===== config.mk =====
export PLATFORM = asap7
export DESIGN_NAME = panda_divider
export DESIGN_NICKNAME = d
export VERILOG_FILES = /design/src/rtl/panda_pkg.sv /design/src/rtl/panda_divider.sv
export SDC_FILE = /design/constraint.sdc
export NUM_CORES = 1
export LEC_CHECK = 0
export BUFFER_PORTS_ARGS = -buffer_cell BUFx2_ASAP7_75t_R
export CAP_MARGIN = 25
export CORE_MARGIN = 1.2
export CORE_UTILIZATION = 30
export CORNER = TC
export DETAILED_ROUTE_END_ITERATION = 8
export GPL_ROUTABILITY_DRIVEN = 0
export GPL_TIMING_DRIVEN = 0
export PLACE_DENSITY = 0.59
export SETUP_SLACK_MARGIN = 20.0
export SYNTH_ARGS = -nofsm -noshare
export SYNTH_HDL_FRONTEND = slang
export SYNTH_SLANG_ARGS = --single-unit

===== constraint.sdc =====
# times in ps, capacitances in fF
create_clock -name clk_i -period 560 [get_ports clk_i]
set_clock_uncertainty 5 [all_clocks]
set_input_delay 112 -clock clk_i [delete_from_list [all_inputs] [get_ports clk_i]]
set_output_delay 112 -clock clk_i [all_outputs]
set_load 5 [all_outputs]

===== src/rtl/panda_pkg.sv =====
// Shared types for the Panda core execute stage.
package panda_pkg;

   // RV32M divide/remainder operation select
   typedef enum logic [1:0] {
      DIV  = 2'b00,
      DIVU = 2'b01,
      REM  = 2'b10,
      REMU = 2'b11
   } div_operator_e;

   // Iterative divider control states
   typedef enum logic [1:0] {
      IDLE = 2'b00,
      CALC = 2'b01,
      DONE = 2'b10
   } div_state_e;

endpackage


===== src/rtl/panda_divider.sv =====
// Iterative radix-2 restoring divider for RV32M DIV/DIVU/REM/REMU.
// One quotient bit per cycle; divide-by-zero and signed overflow finish early.
module panda_divider
   import panda_pkg::*;
#(
   parameter int unsigned Width = 32
) (
   input  logic                 clk_i,
   input  logic                 rst_i,
   input  logic                 valid_i,
   output logic                 ready_o,
   input  div_operator_e        operator_i,
   input  logic [Width-1:0]     operand_a_i,
   input  logic [Width-1:0]     operand_b_i,
   input  logic                 kill_i,
   output logic                 valid_o,
   input  logic                 ready_i,
   output logic [Width-1:0]     result_o
);

   localparam int unsigned CntW = $clog2(Width);

   // Two's-complement negate when requested; used for magnitudes and final sign fix
   function automatic logic [Width-1:0] sign_fix(input logic [Width-1:0] v, input logic neg);
      sign_fix = neg ? (~v + Width'(1)) : v;
   endfunction

   div_state_e          state_q, state_d;
   div_operator_e       op_q;
   logic [Width-1:0]    quo_q;      // dividend shift register, fills with quotient bits
   logic [Width-1:0]    rem_q;      // partial remainder (always < divisor, so Width bits suffice)
   logic [Width-1:0]    dvs_q;      // divisor magnitude
   logic [CntW-1:0]     cnt_q;
   logic                neg_quo_q;
   logic                neg_rem_q;

   logic                accept;
   logic                in_signed;
   logic                in_div_zero;
   logic                in_overflow;
   logic                in_special;
   logic                a_neg;
   logic                b_neg;
   logic [Width:0]      r_shift;
   logic [Width:0]      r_diff;
   logic                is_rem;
   logic [Width-1:0]    res_fix;

   // Request qualification and early-out detection on the incoming operands
   assign accept      = (state_q == IDLE) && valid_i && !kill_i;
   assign in_signed   = (operator_i == DIV) || (operator_i == REM);
   assign in_div_zero = (operand_b_i == '0);
   assign in_overflow = in_signed &&
                        (operand_a_i == {1'b1, {(Width-1){1'b0}}}) &&
                        (operand_b_i == '1);
   assign in_special  = in_div_zero || in_overflow;
   assign a_neg       = in_signed && operand_a_i[Width-1];
   assign b_neg       = in_signed && operand_b_i[Width-1];

   // One restoring step: shift in next dividend bit, trial-subtract divisor
   assign r_shift = {rem_q, quo_q[Width-1]};
   assign r_diff  = r_shift - {1'b0, dvs_q};

   // Final result select with sign correction
   assign is_rem  = (op_q == REM) || (op_q == REMU);
   assign res_fix = is_rem ? sign_fix(rem_q, neg_rem_q) : sign_fix(quo_q, neg_quo_q);

   // State register
   always_ff @(posedge clk_i or posedge rst_i) begin
      if (rst_i) begin
         state_q <= IDLE;
      end else begin
         state_q <= state_d;
      end
   end

   // Next-state and output decode
   always_comb begin
      state_d  = state_q;
      ready_o  = 1'b0;
      valid_o  = 1'b0;
      result_o = '0;
      unique case (state_q)
         IDLE: begin
            ready_o = 1'b1;
            if (accept) begin
               state_d = in_special ? DONE : CALC;
            end
         end
         CALC: begin
            if (kill_i) begin
               state_d = IDLE;
            end else if (cnt_q == '0) begin
               state_d = DONE;
            end
         end
         DONE: begin
            valid_o  = 1'b1;
            result_o = res_fix;
            if (kill_i || ready_i) begin
               state_d = IDLE;
            end
         end
         default: state_d = IDLE;
      endcase
   end

   // Datapath: operand load on acceptance, one shift/subtract step per CALC cycle
   always_ff @(posedge clk_i or posedge rst_i) begin
      if (rst_i) begin
         op_q      <= DIV;
         quo_q     <= '0;
         rem_q     <= '0;
         dvs_q     <= '0;
         cnt_q     <= '0;
         neg_quo_q <= 1'b0;
         neg_rem_q <= 1'b0;
      end else if (accept) begin
         op_q  <= operator_i;
         dvs_q <= sign_fix(operand_b_i, b_neg);
         cnt_q <= CntW'(Width - 1);
         if (in_div_zero) begin
            quo_q     <= '1;
            rem_q     <= operand_a_i;
            neg_quo_q <= 1'b0;
            neg_rem_q <= 1'b0;
         end else if (in_overflow) begin
            quo_q     <= operand_a_i;
            rem_q     <= '0;
            neg_quo_q <= 1'b0;
            neg_rem_q <= 1'b0;
         end else begin
            quo_q     <= sign_fix(operand_a_i, a_neg);
            rem_q     <= '0;
            neg_quo_q <= a_neg ^ b_neg;
            neg_rem_q <= a_neg;
         end
      end else if (state_q == CALC) begin
         if (!r_diff[Width]) begin
            rem_q <= r_diff[Width-1:0];
            quo_q <= {quo_q[Width-2:0], 1'b1};
         end else begin
            rem_q <= r_shift[Width-1:0];
            quo_q <= {quo_q[Width-2:0], 1'b0};
         end
         if (cnt_q != '0) begin
            cnt_q <= cnt_q - CntW'(1);
         end
      end
   end

endmodule


===== asap7_excerpts/config.mk =====
# From asap7/config.mk (excerpt)
# A value set with ?= is a default, which the design's own settings replace.
export DONT_USE_CELLS          = *x1p*_ASAP7* *xp*_ASAP7*
export DONT_USE_CELLS          += SDF* ICG*
export IO_PLACER_H             ?= M4
export IO_PLACER_V             ?= M5
export MIN_ROUTING_LAYER       ?= M2
export MIN_CLK_ROUTING_LAYER   ?= M4
export MAX_ROUTING_LAYER       ?= M7

===== asap7_excerpts/tech.lef =====
# From asap7/lef/asap7_tech_1x_201209.lef (excerpt)
LAYER M2
  TYPE ROUTING ;
  DIRECTION HORIZONTAL ;
  WIDTH 0.018 ;
  PITCH 0.045 0.036 ;
END M2
LAYER M3
  TYPE ROUTING ;
  DIRECTION VERTICAL ;
  PITCH 0.036 ;
  WIDTH 0.018 ;
END M3
LAYER M4
  TYPE ROUTING ;
  DIRECTION HORIZONTAL ;
  PITCH 0.048 ;
  WIDTH 0.024 ;
END M4
LAYER M5
  TYPE ROUTING ;
  DIRECTION VERTICAL ;
  PITCH 0.048 ;
  WIDTH 0.024 ;
END M5
LAYER M6
  TYPE ROUTING ;
  DIRECTION HORIZONTAL ;
  PITCH 0.064 ;
  WIDTH 0.032 ;
END M6
LAYER M7
  TYPE ROUTING ;
  DIRECTION VERTICAL ;
  PITCH 0.064 ;
  WIDTH 0.032 ;
  TYPE ROUTING ;
  DIRECTION VERTICAL ;
END M7
# From asap7/lef/asap7sc7p5t_28_R_1x_220121a.lef (excerpt)
SITE asap7sc7p5t
  CLASS CORE ;
  SIZE 0.054 BY 0.270 ;
END asap7sc7p5t

===== asap7_excerpts/setRC.tcl =====
# From asap7/setRC.tcl (excerpt)
# Resistance in kohm and capacitance in fF, per um of wire. Final timing uses extracted values instead.
set_layer_rc -layer M2 -resistance 4.62311E-02 -capacitance 1.84542E-01
set_layer_rc -layer M3 -resistance 3.63251E-02 -capacitance 1.53955E-01
set_layer_rc -layer M4 -resistance 2.03083E-02 -capacitance 1.89434E-01
set_layer_rc -layer M5 -resistance 1.93005E-02 -capacitance 1.71593E-01
set_layer_rc -layer M6 -resistance 1.18619E-02 -capacitance 1.76146E-01
set_layer_rc -layer M7 -resistance 1.25311E-02 -capacitance 1.47030E-01
set_wire_rc -signal -resistance 3.23151E-02 -capacitance 1.73323E-01
set_wire_rc -clock -resistance 5.13971E-02 -capacitance 1.44549E-01

===== asap7_excerpts/cells.lib =====
/* Parts of the Liberty data used for synthesis and timing (excerpt, values as in the source).
   Cells: for some kinds of gate, the type with the most instances after synthesis of run 1. It also
   covers part of the worst setup path after synthesis of run 1. Delay tables are given for some
   arcs of that path. Of an arc's conditions, only those that set its delay on the path are kept.
   All files have the units and conditions of the first. Everything else is left out. */
/* asap7/lib/NLDM/asap7sc7p5t_AO_RVT_TT_nldm_211120.lib.gz */
library (asap7sc7p5t_AO_RVT_TT_nldm_211120) {
  delay_model : table_lookup;
  capacitive_load_unit (1,ff);
  leakage_power_unit : "1pW";
  time_unit : "1ps";
  voltage_unit : "1V";
  nom_temperature : 25;
  nom_voltage : 0.7;
  operating_conditions (PVT_0P7V_25C) {
    process : 1;
    temperature : 25;
    voltage : 0.7;
  }
  lu_table_template (delay_template_7x7_x1) {
    variable_1 : input_net_transition;
    variable_2 : total_output_net_capacitance;
  }
  cell (AO21x1_ASAP7_75t_R) {
    area : 0.08748;
    leakage_power () {
      value : 121.333;
    }
    pin (Y) {
      direction : output;
      function : "(A1 * A2) + (B)";
      timing () {
        related_pin : "A1";
        timing_sense : positive_unate;
        timing_type : combinational;
        cell_rise (delay_template_7x7_x1) {
          index_1 ("5, 10, 20, 40, 80, 160, 320");
          index_2 ("0.72, 1.44, 2.88, 5.76, 11.52, 23.04, 46.08");
          values ( \
            "16.8285, 20.1315, 26.1334, 37.6339, 60.389, 105.778, 196.485", \
            "17.9467, 21.2481, 27.2445, 38.7606, 61.5235, 106.916, 197.625", \
            "20.0007, 23.3056, 29.3142, 40.8346, 63.5969, 109.003, 199.711", \
            "23.2077, 26.5691, 32.6803, 44.2963, 67.0603, 112.454, 203.159", \
            "27.6701, 31.1322, 37.3384, 48.9916, 71.9463, 117.421, 208.067", \
            "33.8529, 37.4959, 43.7867, 55.4541, 78.312, 123.786, 214.718", \
            "41.1991, 45.2158, 51.8244, 63.7068, 86.6787, 131.555, 222.424" \
          );
        }
      }
    }
    pin (A1) {
      direction : input;
      capacitance : 0.556025;
    }
    pin (A2) {
      direction : input;
      capacitance : 0.57002;
    }
    pin (B) {
      direction : input;
      capacitance : 0.570737;
    }
  }
}
/* asap7/lib/NLDM/asap7sc7p5t_OA_RVT_TT_nldm_211120.lib.gz */
library (asap7sc7p5t_OA_RVT_TT_nldm_211120) {
  lu_table_template (delay_template_7x7_x1) {
    variable_1 : input_net_transition;
    variable_2 : total_output_net_capacitance;
  }
  cell (OA21x2_ASAP7_75t_R) {
    area : 0.10206;
    pin (Y) {
      direction : output;
      function : "(A1 * B) + (A2 * B)";
      timing () {
        related_pin : "B";
        timing_sense : positive_unate;
        timing_type : combinational;
        when : "(A1 * !A2)";
        cell_rise (delay_template_7x7_x1) {
          index_1 ("5, 10, 20, 40, 80, 160, 320");
          index_2 ("1.44, 2.88, 5.76, 11.52, 23.04, 46.08, 92.16");
          values ( \
            "21.7928, 25.4705, 31.8497, 43.6419, 66.6094, 112.272, 203.448", \
            "22.9436, 26.6196, 33.0126, 44.8115, 67.7867, 113.45, 204.626", \
            "25.2324, 28.9025, 35.2839, 47.0827, 70.0692, 115.737, 206.917", \
            "29.2952, 33.0099, 39.4472, 51.2875, 74.2873, 119.955, 211.137", \
            "35.3927, 39.2085, 45.718, 57.6294, 80.7269, 126.425, 217.599", \
            "43.9124, 47.909, 54.5765, 66.5786, 89.7647, 135.739, 226.766", \
            "55.1543, 59.5648, 66.5564, 78.8002, 101.9, 147.681, 239.123" \
          );
        }
      }
    }
    pin (A1) {
      direction : input;
      capacitance : 0.554684;
    }
    pin (A2) {
      direction : input;
      capacitance : 0.584891;
    }
    pin (B) {
      direction : input;
      capacitance : 0.572654;
    }
  }
}
/* asap7/lib/NLDM/asap7sc7p5t_SEQ_RVT_TT_nldm_220123.lib */
library (asap7sc7p5t_SEQ_RVT_TT_nldm_220123) {
  cell (DFFASRHQNx1_ASAP7_75t_R) {
    area : 0.37908;
    leakage_power () {
      value : 288.555;
    }
    pin (QN) {
      direction : output;
      function : "IQN";
    }
    pin (CLK) {
      direction : input;
      capacitance : 0.462899;
    }
    pin (D) {
      direction : input;
      capacitance : 0.561679;
    }
    pin (RESETN) {
      direction : input;
      capacitance : 0.73979;
    }
    pin (SETN) {
      direction : input;
      capacitance : 1.07945;
    }
    ff (IQN,IQNN) {
      clear : "!SETN";
      clocked_on : "CLK";
      next_state : "!D";
      preset : "!RESETN";
    }
  }
}
/* asap7/lib/NLDM/asap7sc7p5t_SIMPLE_RVT_TT_nldm_211120.lib.gz */
library (asap7sc7p5t_SIMPLE_RVT_TT_nldm_211120) {
  lu_table_template (delay_template_7x7_x1) {
    variable_1 : input_net_transition;
    variable_2 : total_output_net_capacitance;
  }
  cell (AND2x2_ASAP7_75t_R) {
    area : 0.08748;
    leakage_power () {
      value : 149.786;
    }
    pin (Y) {
      direction : output;
      function : "(A * B)";
    }
    pin (A) {
      direction : input;
      capacitance : 0.483326;
    }
    pin (B) {
      direction : input;
      capacitance : 0.526322;
    }
  }
  cell (AND5x1_ASAP7_75t_R) {
    area : 0.11664;
    pin (Y) {
      direction : output;
      function : "(A * B * C * D * E)";
      timing () {
        related_pin : "A";
        timing_sense : positive_unate;
        timing_type : combinational;
        cell_rise (delay_template_7x7_x1) {
          index_1 ("5, 10, 20, 40, 80, 160, 320");
          index_2 ("5.76, 11.52, 23.04, 46.08, 92.16, 184.32, 368.64");
          values ( \
            "55.064, 78.5962, 124.265, 215.107, 396.683, 759.618, 1485.59", \
            "56.1739, 79.6921, 125.401, 216.312, 397.837, 760.778, 1486.71", \
            "58.4816, 82.0331, 127.709, 218.578, 400.151, 763.089, 1489.03", \
            "63.8205, 87.3879, 133.071, 223.952, 405.53, 768.47, 1494.41", \
            "71.99, 95.6801, 141.429, 232.316, 413.896, 776.831, 1502.78", \
            "82.4353, 106.597, 152.66, 243.666, 425.303, 788.26, 1514.18", \
            "97.5124, 121.247, 167.175, 258.819, 440.712, 803.803, 1529.68" \
          );
        }
      }
    }
    pin (A) {
      direction : input;
      capacitance : 0.515454;
    }
    pin (B) {
      direction : input;
      capacitance : 0.467662;
    }
    pin (C) {
      direction : input;
      capacitance : 0.466734;
    }
    pin (D) {
      direction : input;
      capacitance : 0.468173;
    }
    pin (E) {
      direction : input;
      capacitance : 0.505024;
    }
  }
  cell (XNOR2x2_ASAP7_75t_R) {
    area : 0.16038;
    leakage_power () {
      value : 236.537;
    }
    pin (Y) {
      direction : output;
      function : "(A * B) + (!A * !B)";
    }
    pin (A) {
      direction : input;
      capacitance : 0.972655;
    }
    pin (B) {
      direction : input;
      capacitance : 0.940348;
    }
  }
}

Cells and area after synthesis of run 1, for the excerpt's cell types --
Instances and area:
- AO21x1 | count 141, area of all instances 12.335 um2
- XNOR2x2 | count 135, area of all instances 21.651 um2
- AND2x2 | count 123, area of all instances 10.760 um2
- DFFASRHQNx1 | count 106, area of all instances 40.182 um2
- OA21x2 | count 99, area of all instances 10.104 um2
- AND5x1 | count 12, area of all instances 1.400 um2
- types not in the excerpt (36) | count 681, area of all instances 69.182 um2
- all cells | count 1297, area of all instances 165.614 um2

Slew, load and delay along the worst setup path after synthesis of run 1 --
Ideal clock, no wire load.
Launch: kind register -> output, launch clock arrival 0.0 ps
Arcs:
- DFFASRHQNx1 | arc CLK -> QN, edges rise -> rise, input slew 0.0 ps, load capacitance 2.36 fF, cell delay 60.2 ps
- BUFx2 | arc A -> Y, edges rise -> rise, input slew 34.6 ps, load capacitance 5.73 fF, cell delay 35.5 ps
- AND5x1 | arc A -> Y, edges rise -> rise, input slew 29.1 ps, load capacitance 2.59 fF, cell delay 48.0 ps
- AND2x2 | arc B -> Y, edges rise -> rise, input slew 32.9 ps, load capacitance 1.69 fF, cell delay 28.0 ps
- AND4x1 | arc D -> Y, edges rise -> rise, input slew 13.5 ps, load capacitance 3.12 fF, cell delay 43.2 ps
- AND3x1 | arc C -> Y, edges rise -> rise, input slew 35.7 ps, load capacitance 2.15 fF, cell delay 35.4 ps
- AND4x1 | arc D -> Y, edges rise -> rise, input slew 25.5 ps, load capacitance 2.79 fF, cell delay 43.5 ps
- AO21x1 | arc A1 -> Y, edges rise -> rise, input slew 32.9 ps, load capacitance 2.00 fF, cell delay 27.8 ps
- OA21x2 | arc B -> Y, edges rise -> rise, input slew 22.1 ps, load capacitance 2.00 fF, cell delay 27.1 ps
- OA21x2 | arc B -> Y, edges rise -> rise, input slew 14.9 ps, load capacitance 0.94 fF, cell delay 22.8 ps
- XNOR2x2 | arc B -> Y, edges rise -> fall, input slew 10.6 ps, load capacitance 0.41 fF, cell delay 33.2 ps
- AO22x1 | arc A2 -> Y, edges fall -> fall, input slew 8.6 ps, load capacitance 5.00 fF, cell delay 41.7 ps
End of the path: arrival time 446.3 ps, required time 443.0 ps, slack -3.3 ps

==> results of run 1 <==
==> cell type report <==
type	instances	area, µm²
Sequential cell	106	40.2
Clock inverter	2	0.160
Multi-Input combinational cell	1048	119
Tie cell	106	4.64
Inverter	67	2.96
Fill cell	2668	352
Clock buffer	12	2.00
Timing Repair Buffer	135	12.2
Buffer	75	5.64
Tap cell	172	5.02
==> worst min path at each step <==
stage	startpoint	to	slack, ps	cells after the start
floorplan	quo_q[13]$_DFFE_PP0P_	quo_q[13]$_DFFE_PP0P_	57	1
global placement	quo_q[13]$_DFFE_PP0P_	quo_q[13]$_DFFE_PP0P_	60	1
detailed placement	quo_q[18]$_DFFE_PP0P_	quo_q[18]$_DFFE_PP0P_	61	1
CTS	quo_q[18]$_DFFE_PP0P_	quo_q[18]$_DFFE_PP0P_	61	1
global route	kill_i	state_q[0]$_DFFE_PP0P_	64	2
finish	quo_q[18]$_DFFE_PP0P_	quo_q[18]$_DFFE_PP0P_	60	1
==> per-layer routing <==
| metal | part of all wire | up-vias | wire length (µm) |
|---|---|---|---|
| M2 | 0.40 | 7876 | 2030 |
| M1 | - | 5010 | - |
| M6 | 0 | 0 | 0 |
| M3 | 0.47 | 918 | 2360 |
| M4 | 0.097 | 98 | 489 |
| M5 | 0.029 | 2 | 145 |
| M7 | 0 | - | 0 |
==> sequential cells by signal (all words and copies together) (netlist names) <==
| signal | flops |
|---|---|
| dvs_q | 32 |
| quo_q | 32 |
| rem_q | 32 |
| cnt_q | 5 |
| state_q | 2 |
| neg_quo_q | 1 |
| neg_rem_q | 1 |
| op_q | 1 |
==> where the power goes <==
part / leakage [µW] / switching [µW] / total [µW] / internal, µW
Clock: 0.00287 / 79.7 / 150 / 70.2
Sequential: 0.0198 / 121 / 454 / 333
Combinational: 0.128 / 651 / 1390 / 736
Total: 0.151 / 852 / 1990 / 1140
==> cell usage after synthesis, drive strengths merged <==
master | instances | area share
NOR3 | 4 | 0.0039
OAI21 | 25 | 0.018
INV | 67 | 0.018
OA221 | 1 | 0.0014
AO221 | 9 | 0.0079
FA | 1 | 0.0012
XNOR2 | 136 | 0.13
AO22 | 20 | 0.016
AND4 | 19 | 0.012
NOR2 | 31 | 0.017
AO32 | 26 | 0.018
OR3 | 58 | 0.031
OR2 | 25 | 0.013
OR4 | 12 | 0.0074
OA22 | 1 | 0.00088
AOI22 | 27 | 0.024
BUF | 75 | 0.033
TIEHI | 1 | 0.00026
AO222 | 5 | 0.0053
AND5 | 12 | 0.0085
DFFASRHQN | 106 | 0.24
OR5 | 4 | 0.0028
AND3 | 60 | 0.033
AO21 | 141 | 0.074
OA211 | 37 | 0.026
NAND3 | 10 | 0.0097
MAJ | 12 | 0.0095
OA21 | 99 | 0.061
OA31 | 1 | 0.0013
AOI211 | 4 | 0.0042
OA222 | 1 | 0.0011
AO211 | 2 | 0.0028
NAND2 | 70 | 0.037
XOR2 | 41 | 0.040
AND2 | 123 | 0.065
AOI21 | 28 | 0.020
OAI22 | 3 | 0.0026
==> logic make-up (layout without fill, tap and decap cells) <==
| logic type | Yosys count | in the layout |
|---|---|---|
| adders and majority gates | 13 | 13 |
| buffers and inverters | 142 | 291 |
| other | 1 | 106 |
| DFF | 106 | 106 |
| AOI/OAI and AO/OA | 430 | 430 |
| xor gates and xnor gates | 177 | 177 |
| and+or+nand+nor | 428 | 428 |
==> stage by stage <==
step                      instances  area (µm²)  worst slack, ps  TNS (ps)
after floorplan                1402         171             22.4         0
after global placement         1678         184            -24.2      -127
after detailed placement       1680         185            -26.7      -178
after CTS                      1715         190            -35.6      -361
after global routing           1723         192            -41.7      -474
final                          1723         192            -29.9      -293
==> worst max-delay path, delay by kind of cell (launching register included) <==
kind / cells / cell delay (ps)
XOR/XNOR: 1 / 34
AND/OR/NAND/NOR: 5 / 172
buffers and inverters: 2 / 41
flip-flops: 1 / 61
AO/OA/AOI/OAI: 4 / 104
==> what timing repair did <==
| action | CTS | global route |
|---|---|---|
| setup buffers | 21 | 8 |
| pin swaps | 13 | 6 |
| setup endpoints to repair | 21 | 19 |
| resized for setup | 56 | 15 |
==> summary.txt, run 1 <==
Critical path
  • CP peak stage delay: 61 ps
  • CP Capture Point: result_o[30]
  • Crit. End Element: output port
  • Critical path required time: 443 ps
  • R2R Setup Slk: approximately 44 ps
  • Reg2Reg Capture Point: rem_q[0]$_DFFE_PP0P_
  • Crit Path Max Fanout: 3
  • R2r startpoint: rem_q[15]$_DFFE_PP0P_
  • CP max-delay cell: DFFASRHQNx1
  • CP Class: reg2out
  • Cell Chain, Critical Path: BUFx6f, AND5x2, AND2x4, AND4x2, AND3x4, AND4x2, AO21x1, OA21x2, OA21x2, XNOR2x2, AO22x2, BUFx6f
  • R2r worst-path depth: 12
  • Arr. time, crit path: ~470 ps
  • Startpoint Class: flip-flop
  • CP Launch Point: rem_q[3]$_DFFE_PP0P_

GRT
  • GR Layer Usage M2: 0.215
  • M3 usage: 0.174
  • GRT Total Usage: 0.0878
  • GRT overflow: 0
  • Global-route wire length before repair: 7.24 mm
  • Number of global-route vias before repair: 12000
  • M4 Resource Use GR: 0.0170
  • Largest net degree at the start of global routing: 43
  • GRT Max-Usage Layer: M2

Routing
  • DRC viols: 0
  • Total wire length: 5.02 mm
  • DRT Pass-1 Iters: 5
  • Antenna-violating nets left: 0
  • DR vias: 13900
  • Via density: a little over 8
  • Iteration-0 DRC Markers: 283
  • DR WL/cell: 2.91 µm

STA
  • Final setup vio count: 15
  • Worst-Margin Slew: 99.2 ps
  • Fmax achieved: 1.70 GHz
  • Final period util: 1.05
  • Fin. max-slew vios: 0
  • WHS: roughly 60 ps
  • RSZ-0062 raised after global routing: yes
  • Final setup margin: -29.9 ps
  • Fin. Hold Viols: 0
  • Slew HR: 0.690
  • Fin crit period: between 500 and 600 ps

CTS
  • Max clock buf depth: 2
  • Latest clock arrival within the worst-skew pair: 60 ps
  • CTS tree: done
  • CTS Sinks: 106
  • Htree depth: 3
  • CTS Buf Count: 9
  • Worst-path clk slew: roughly 20 ps
  • Hold_buf cts: 0
  • Clock root buffer: BUFx8

Job
  • Max Cap Viol: 0

Logic synthesis
  • Compound-Gate Fraction of Synth Area: 0.284
  • Post-synth cell types: 42
  • Syn. warnings: 1
  • Synthesized instance count: ~1300
  • Largest family of logic cells by synthesized area: compound AO/OA/AOI/OAI gates
  • Post-synthesis xor/xnor area fraction: 0.171
  • Avg Synthesized Cell Area: 0.128 µm²
  • Simple-Gate Fraction of Synth Area: 0.240
  • Synthesized flop and latch total: 106
  • Mapped Area: 166 µm²
  • Register area share after synthesis: 0.243
  • Adder-cell share of the synthesized area: 0.0107

Status
  • Outcome: finished with violations
  • Failing checks: setup timing

Layout
  • Ant diodes: 0
  • Most frequent cells in the layout: BUFx2 (156), AO21x1 (141), XNOR2x2 (135), AND2x2 (119)
  • Most common cell after layout, fill and taps aside: BUFx2
  • Share of cells above drive strength 1: 0.473
  • Layout net count: around 1600
  • Post-synthesis to final-layout area growth: 15.7%
  • Util after Layout: 0.352

Power
  • Tot Pwr: between 1500 and 2000 µW
  • Peak supply drop: 3180 µV
  • Power Density: roughly 10000 nW/µm²
  • Leakage Power: 0.151 µW

Floorplanning
  • Die H: 25.9 µm
  • Row Count: 86
  • Die area: 671 µm²
  • Core Region: between 500 and 600 µm²
  • Horiz. Die Dim: 25.9 µm
  • Starting Density: 0.304
  • I/O pin cnt: 105

Min path
  • Min-delay worst type: reg2reg

Placed design
  • DP Wirelength: around 4 mm
  • Quantity of I/O buffers inserted on ports: approximately 100
No activity file was read; power rests on OpenSTA's default activity.
==> inputs of run 2 (changes only) <==
--- a/config.mk
+++ b/config.mk
@@ -7,9 +7,9 @@
 export LEC_CHECK = 0
 export BUFFER_PORTS_ARGS = -buffer_cell BUFx2_ASAP7_75t_R
 export CAP_MARGIN = 25
-export CORE_MARGIN = 1.2
 export CORE_UTILIZATION = 30
 export CORNER = TC
+export CTS_CLUSTER_DIAMETER = 50
 export DETAILED_ROUTE_END_ITERATION = 8
 export GPL_ROUTABILITY_DRIVEN = 0
 export GPL_TIMING_DRIVEN = 0
==> constraint.sdc (replaced) <==
# times in ps, capacitances in fF
create_clock -name clk_i -period 760 [get_ports clk_i]
set_clock_uncertainty 5 [all_clocks]
set_input_delay 152 -clock clk_i [delete_from_list [all_inputs] [get_ports clk_i]]
set_output_delay 152 -clock clk_i [all_outputs]
set_load 5 [all_outputs]
==> run 2 against run 1 <==
The flow now finishes without violations. Global-route usage grew 0.31 points. Die area shrank 3.1%. Sequential cell count is the same. Utilization shrank 0.98 points. Register-to-register slack gained 200 ps. Routed wire length shrank 1.3%. Critical path type unchanged. Critical endpoint is now result_o[27]. Largest cell class unchanged.
==> summary.txt, run 2 (synthesized netlist as in run 1, its figures left out) <==
Status
  • Outcome: finished, final reports clean

CTS
  • Clock root buffer: BUFx8
  • Hold_buf cts: 0 (unchanged)
  • Worst-path clk slew: 23 ps (+3 ps)
  • Htree depth: 3 (unchanged)
  • Latest clock arrival within the worst-skew pair: 59 ps (about the same)
  • CTS Sinks: 106 (unchanged)
  • Max clock buf depth: 2 (unchanged)
  • Post-CTS Resized: 0 (-100%)
  • CTS tree: done
  • Postcts setup bufs: 0 (-100%)
  • CTS Buf Count: 9 (unchanged)

STA
  • Total negative slack: 0 ps (+293 ps)
  • Final period util: 0.946
  • Fmax achieved: approximately 1.4 GHz
  • Final setup vio count: 0 (-15)
  • Fin. max-slew vios: 0 (unchanged)
  • Fin. Hold Viols: 0 (unchanged)
  • RSZ-0062 raised after global routing: no
  • Worst-Margin Slew: 89.9 ps (-9.31 ps)
  • Slew HR: 0.719 (+0.0291)
  • Fin crit period: 719 ps

Critical path
  • Crit Path Max Fanout: 8 (+5)
  • Critical path required time: 603 ps (+160 ps)
  • CP Class: reg2out
  • Crit. End Element: output port
  • Arr. time, crit path: 562 ps (+89 ps)
  • Startpoint Class: flip-flop

Floorplanning
  • Horiz. Die Dim: 25.5 µm (-1.5%)
  • Row Count: 86 (unchanged)
  • Die area: 650 µm² (-3.1%)
  • Starting Density: 0.304 (unchanged)
  • Core Region: 544 µm² (unchanged)
  • I/O pin cnt: 105 (unchanged)
  • Die H: 25.5 µm (-1.5%)

Layout
  • Post-synthesis to final-layout area growth: 12.5%
  • Final instance area: 186 µm² (-2.8%)
  • Share of cells above drive strength 1: 0.450 (-0.0228)
  • Filler instances: 2614 (-2.0%)
  • Ant diodes: 0 (unchanged)
  • Area of the multi-input gates: 117 µm² (-1.6%)
  • Most common cell after layout, fill and taps aside: BUFx2
  • Most frequent cells in the layout: BUFx2 (177), AO21x1 (141), XNOR2x2 (135), AND2x2 (123)
  • Top Registers: dvs_q (32), quo_q (32), rem_q (32)
  • Reg area: 40.2 µm² (unchanged)
  • Layout net count: 1592 (-1.7%)

GRT
  • Number of global-route vias before repair: 11900 (-0.46%)
  • GRT overflow: 0 (unchanged)
  • Global-route wire length before repair: 7.21 mm (-0.30%)
  • Largest net degree at the start of global routing: 33 (-23%)
  • GRT Total Usage: 0.0909 (+0.00309)

Routing
  • DR WL/cell: 2.92 µm (+0.22%)
  • Iteration-0 DRC Markers: 397 (+40%)
  • Total wire length: 4.96 mm (-1.3%)
  • Antenna-violating nets left: 0 (unchanged)
  • DRT Pass-1 Iters: 4 (-1)
  • DR vias: 13800 (-0.93%)
  • DRC viols: 0 (unchanged)
  • Via density: 8.12 (+0.58%)

Power
  • Leakage Power: 0.139 µW (-7.6%)
  • Peak supply drop: 2390 µV (-25%)
  • Power Density: 7770 nW/µm² (-25%)
  • Tot Pwr: 1450 µW (-27%)

Placed design
  • Placed Area: 184 µm² (-0.39%)
  • Quantity of I/O buffers inserted on ports: 104 (unchanged)
  • DP Wirelength: 4.07 mm (-0.46%)

Job
  • Max Cap Viol: 0 (unchanged)

Min path
  • Min-delay worst type: reg2reg
run 2: changes by cell type in the layout (fill, tap and decap cells not counted), sizes merged:
| cell | previous run | this run |
|---|---|---|
| INV | 69 | 72 |
| BUF | 222 | 192 |
| CKINVDC | 0 | 1 |
run 2: per-layer routing:
layer | part of all wire | vias to the layer above | global-route usage | wire length, µm
M7 | 0 | - | 0 | 0
M4 | 0.093 | 98 | 0.0131 | 461
M6 | 0 | 0 | 0 | 0
M5 | 0.024 | 2 | 0.0194 | 118
M3 | 0.47 | 897 | 0.179 | 2340
M1 | - | 4957 | - | -
M2 | 0.41 | 7820 | 0.230 | 2030
run 2: power by group:
part           switching (µW)  internal [µW]  total, µW
Clock                    65.9           49.9        116
Combinational             466            527        994
Sequential               93.4            245        338
run 2: worst paths after layout:
path,startpoint,end,slack [ps],cells past startpoint
max in group asynchronous,rst_i,quo_q[26]$_DFFE_PP0P_,529,4
min in group asynchronous,rst_i,dvs_q[8]$_DFFE_PP0P_,100,2
worst max-delay path,rem_q[0]$_DFFE_PP0P_,result_o[27],41,11
worst min register to register,quo_q[10]$_DFFE_PP0P_,quo_q[10]$_DFFE_PP0P_,62,1
worst max register to register,rem_q[15]$_DFFE_PP0P_,rem_q[0]$_DFFE_PP0P_,242,12
worst min-delay path,quo_q[10]$_DFFE_PP0P_,quo_q[10]$_DFFE_PP0P_,62,1
run 2: worst max-delay path, stage by stage (launching register included):
cell         delay (ps)
DFFASRHQNx1          68
BUFx2                39
AND5x1               51
AND2x2               29
AND4x1               47
AND5x1               56
AND4x1               53
AND5x1               53
OAI21x1              13
AO21x1               25
OA211x2              37
BUFx2                29
run 2: area by class of cell:
class / instances / area share
inverters: 67 / 0.0159
repair buffers: 107 / 0.0458
flip-flops and latches: 106 / 0.216
tie cells: 106 / 0.0249
clock buffers: 10 / 0.00939
well taps: 172 / 0.0269
multi-input cells: 1048 / 0.628
plain buffers: 75 / 0.0295
clock inverters: 6 / 0.00438
run 2: stage by stage:
stage,util,setup slack (ps),hold slack [ps],instances
finish,0.342,40.8,62.0,1697
global route,0.342,24.0,63.1,1697
CTS,0.342,39.6,61.2,1697
detailed placement,0.338,109,61.6,1681
global placement,0.336,110,60.2,1678
floorplan,-,157,56.9,1402
==> inputs of run 3 (changes only) <==
--- a/config.mk
+++ b/config.mk
@@ -7,13 +7,14 @@
 export LEC_CHECK = 0
 export BUFFER_PORTS_ARGS = -buffer_cell BUFx2_ASAP7_75t_R
 export CAP_MARGIN = 25
-export CORE_UTILIZATION = 30
+export CORE_UTILIZATION = 48
 export CORNER = TC
 export CTS_CLUSTER_DIAMETER = 50
 export DETAILED_ROUTE_END_ITERATION = 8
 export GPL_ROUTABILITY_DRIVEN = 0
 export GPL_TIMING_DRIVEN = 0
-export PLACE_DENSITY = 0.59
+export PLACE_DENSITY = 0.79
+export RECOVER_POWER = 25
 export SETUP_SLACK_MARGIN = 20.0
 export SYNTH_ARGS = -nofsm -noshare
 export SYNTH_HDL_FRONTEND = slang
==> run 3 against run 2 <==
First-iteration DRC count fell by 21%. Routed wire length fell by 13%. Non-clock buffer count did not move. Sequential share of layout area rose by 0.25 points. Worst setup slack got worse by 1.6 ps. Cell area fell by 1.2%. Critical path depth did not move. Fmax fell by 0.22%. Die area fell by 35%. Clock power fell by 21%. Critical endpoint is now result_o[29].
==> summary.txt, run 3 (synthesized netlist as in run 1, its figures left out) <==
STA
  • Final period util: 0.948 (+0.00206)
  • Fin crit period: 721 ps (+1.57 ps)
  • Worst-Margin Slew: 223 ps (+133 ps)
  • Fin. max-slew vios: 0 (unchanged)
  • Fmax achieved: 1.39 GHz (-0.22%)
  • Total negative slack: 0 ps (unchanged)
  • Slew HR: 0.304 (-0.416)
  • RSZ-0062 raised after global routing: no
  • Fin. Hold Viols: 0 (unchanged)
  • Final setup vio count: 0 (unchanged)

Placed design
  • Placed insts: 1644 (-2.2%)
  • Quantity of I/O buffers inserted on ports: 104 (unchanged)
  • DP Wirelength: 3.56 mm (-13%)

Job
  • Max Cap Viol: 0 (unchanged)

Critical path
  • CP Capture Point: result_o[29]
  • Startpoint Class: flip-flop
  • CP Launch Point: quo_q[0]$_DFFE_PP0P_
  • Crit. End Element: output port
  • R2r worst-path depth: 12 (unchanged)
  • Critical path required time: 603 ps (about the same)
  • Crit Path Max Fanout: 7 (-1)
  • CP Class: reg2out
  • R2r startpoint: rem_q[18]$_DFFE_PP0P_
  • Reg2Reg Capture Point: rem_q[0]$_DFFE_PP0P_
  • R2R Setup Slk: 249 ps (+7 ps)
  • Arr. time, crit path: 564 ps (+2 ps)

Routing
  • Antenna-violating nets left: 0 (unchanged)
  • Iteration-0 DRC Markers: 312 (-21%)
  • DRT Pass-1 Iters: 4 (unchanged)
  • DR vias: 13500 (-2.0%)
  • Via density: 8.13 (+0.16%)
  • DR WL/cell: 2.59 µm (-11%)
  • M3 WL post-DR: 2.04 mm (-13%)
  • M2 Wirelength: 1.52 mm (-25%)
  • Routed M4 length: 613 µm (+33%)
  • DRC viols: 0 (unchanged)
  • Total wire length: 4.30 mm (-13%)

CTS
  • Hold_buf cts: 0 (unchanged)
  • Worst-path clk slew: 32 ps (+10 ps)
  • Htree depth: 3 (unchanged)
  • CTS Buf Count: 9 (unchanged)
  • Latest clock arrival within the worst-skew pair: 71 ps (+12 ps)
  • Max clock buf depth: 2 (unchanged)
  • CTS Sinks: 106 (unchanged)
  • Clock root buffer: BUFx4
  • CTS tree: done

Min path
  • Min-delay worst type: reg2reg
  • Hold Path Stages: 1 (unchanged)

Power
  • P_int: 804 µW (-2.3%)
  • Switching part of the total: 0.432 (about the same)
  • Peak supply drop: 2720 µV (+14%)
  • Leakage Power: 0.137 µW (-1.3%)
  • Reg power frac: 0.239 (+0.005)
  • Power Density: 7690 nW/µm² (-1.1%)
  • Clock share of power: 0.064 (-0.016)
  • Combinational share of power: 0.697 (+0.011)
  • Switching pwr: 612 µW (-2.1%)

GRT
  • Global-route wire length before repair: 6.42 mm (-11%)
  • GRT overflow: 0 (unchanged)
  • GRT Total Usage: 0.120 (+0.0289)
  • Largest net degree at the start of global routing: 42 (+27%)
  • Number of global-route vias before repair: 11700 (-1.9%)

Layout
  • Post-synthesis to final-layout area growth: 11.2%
  • Most common cell after layout, fill and taps aside: BUFx2
  • Fin cells: 1661 (-2.1%)
  • Most frequent cells in the layout: BUFx2 (179), AO21x1 (141), XNOR2x2 (135), AND2x2 (123)
  • Layout net count: 1592 (unchanged)
  • Top Registers: dvs_q (32), quo_q (32), rem_q (32)
  • Share of cells above drive strength 1: 0.450 (unchanged)
  • Ant diodes: 0 (unchanged)

Status
  • Outcome: finished, final reports clean

Floorplanning
  • Row Count: 68 (-21%)
  • I/O pin cnt: 105 (unchanged)
  • Die H: 20.6 µm (-19%)
  • Starting Density: 0.487 (+0.183)
  • Die area: 423 µm² (-35%)
  • Horiz. Die Dim: 20.6 µm (-19%)
  • Core Region: 340 µm² (-38%)
## run 3: per-stage QoR
stage	worst slack (ps)	instance area [µm²]	hold WS, ps	power (µW)	util
floorplan	157	170	56.9	1180	-
global placement	118	182	60.4	1300	0.534
detailed placement	115	183	61.7	1310	0.537
CTS	33.7	184	60.5	1400	0.543
global route	24.8	184	63.6	1460	0.542
finish	39.2	184	61.3	1420	0.542
## run 3: worst max-delay path, cell delays in order, from the launching register on
cell and delay (ps):
DFFASRHQNx1 84, AND5x1 59, AND5x1 55, AND3x1 36, AND2x2 32, AND3x4 35
AND3x4 34, AND3x2 40, AND4x1 39, OAI21x1 11, AO32x1 34, BUFx2 28
## run 3: routing by layer
layer / track usage / share of wire
M2: 0.294 / 0.35
M4: 0.0241 / 0.14
M6: 0 / 0
M3: 0.238 / 0.48
M7: 0.00238 / 0.0021
M5: 0.0243 / 0.025
## run 3: layout make-up
cell class	instances	area (µm²)
clock inverter	5	0.642
inverter	67	2.93
multi-input combinational	1048	117
tie	106	4.64
buffer	75	5.50
tap	136	3.97
fill	1876	156
timing repair buffer	107	8.18
clock buffer	11	1.20
sequential	106	40.2
## run 3: repair_timing
item,4_1_cts,5_1_grt
setup buffers,0,1
setup endpoints to repair,0,2
resized for setup,0,1
## run 3: power by group through the flow
stage	combinational (µW)	sequential, µW	clock, µW
3_5_place_dp	974	341	0
4_1_cts	975	335	91.0
3_3_place_gp	963	340	0
5_1_grt	1020	342	95.9
2_1_floorplan	862	322	0
6_report	986	338	91.3
## run 3: how the worst min path moves through the flow
stage,from,endpoint
finish,quo_q[18]$_DFFE_PP0P_,quo_q[18]$_DFFE_PP0P_
CTS,quo_q[18]$_DFFE_PP0P_,quo_q[18]$_DFFE_PP0P_
global route,quo_q[19]$_DFFE_PP0P_,quo_q[19]$_DFFE_PP0P_
floorplan,quo_q[13]$_DFFE_PP0P_,quo_q[13]$_DFFE_PP0P_
global placement,quo_q[13]$_DFFE_PP0P_,quo_q[13]$_DFFE_PP0P_
detailed placement,quo_q[18]$_DFFE_PP0P_,quo_q[18]$_DFFE_PP0P_
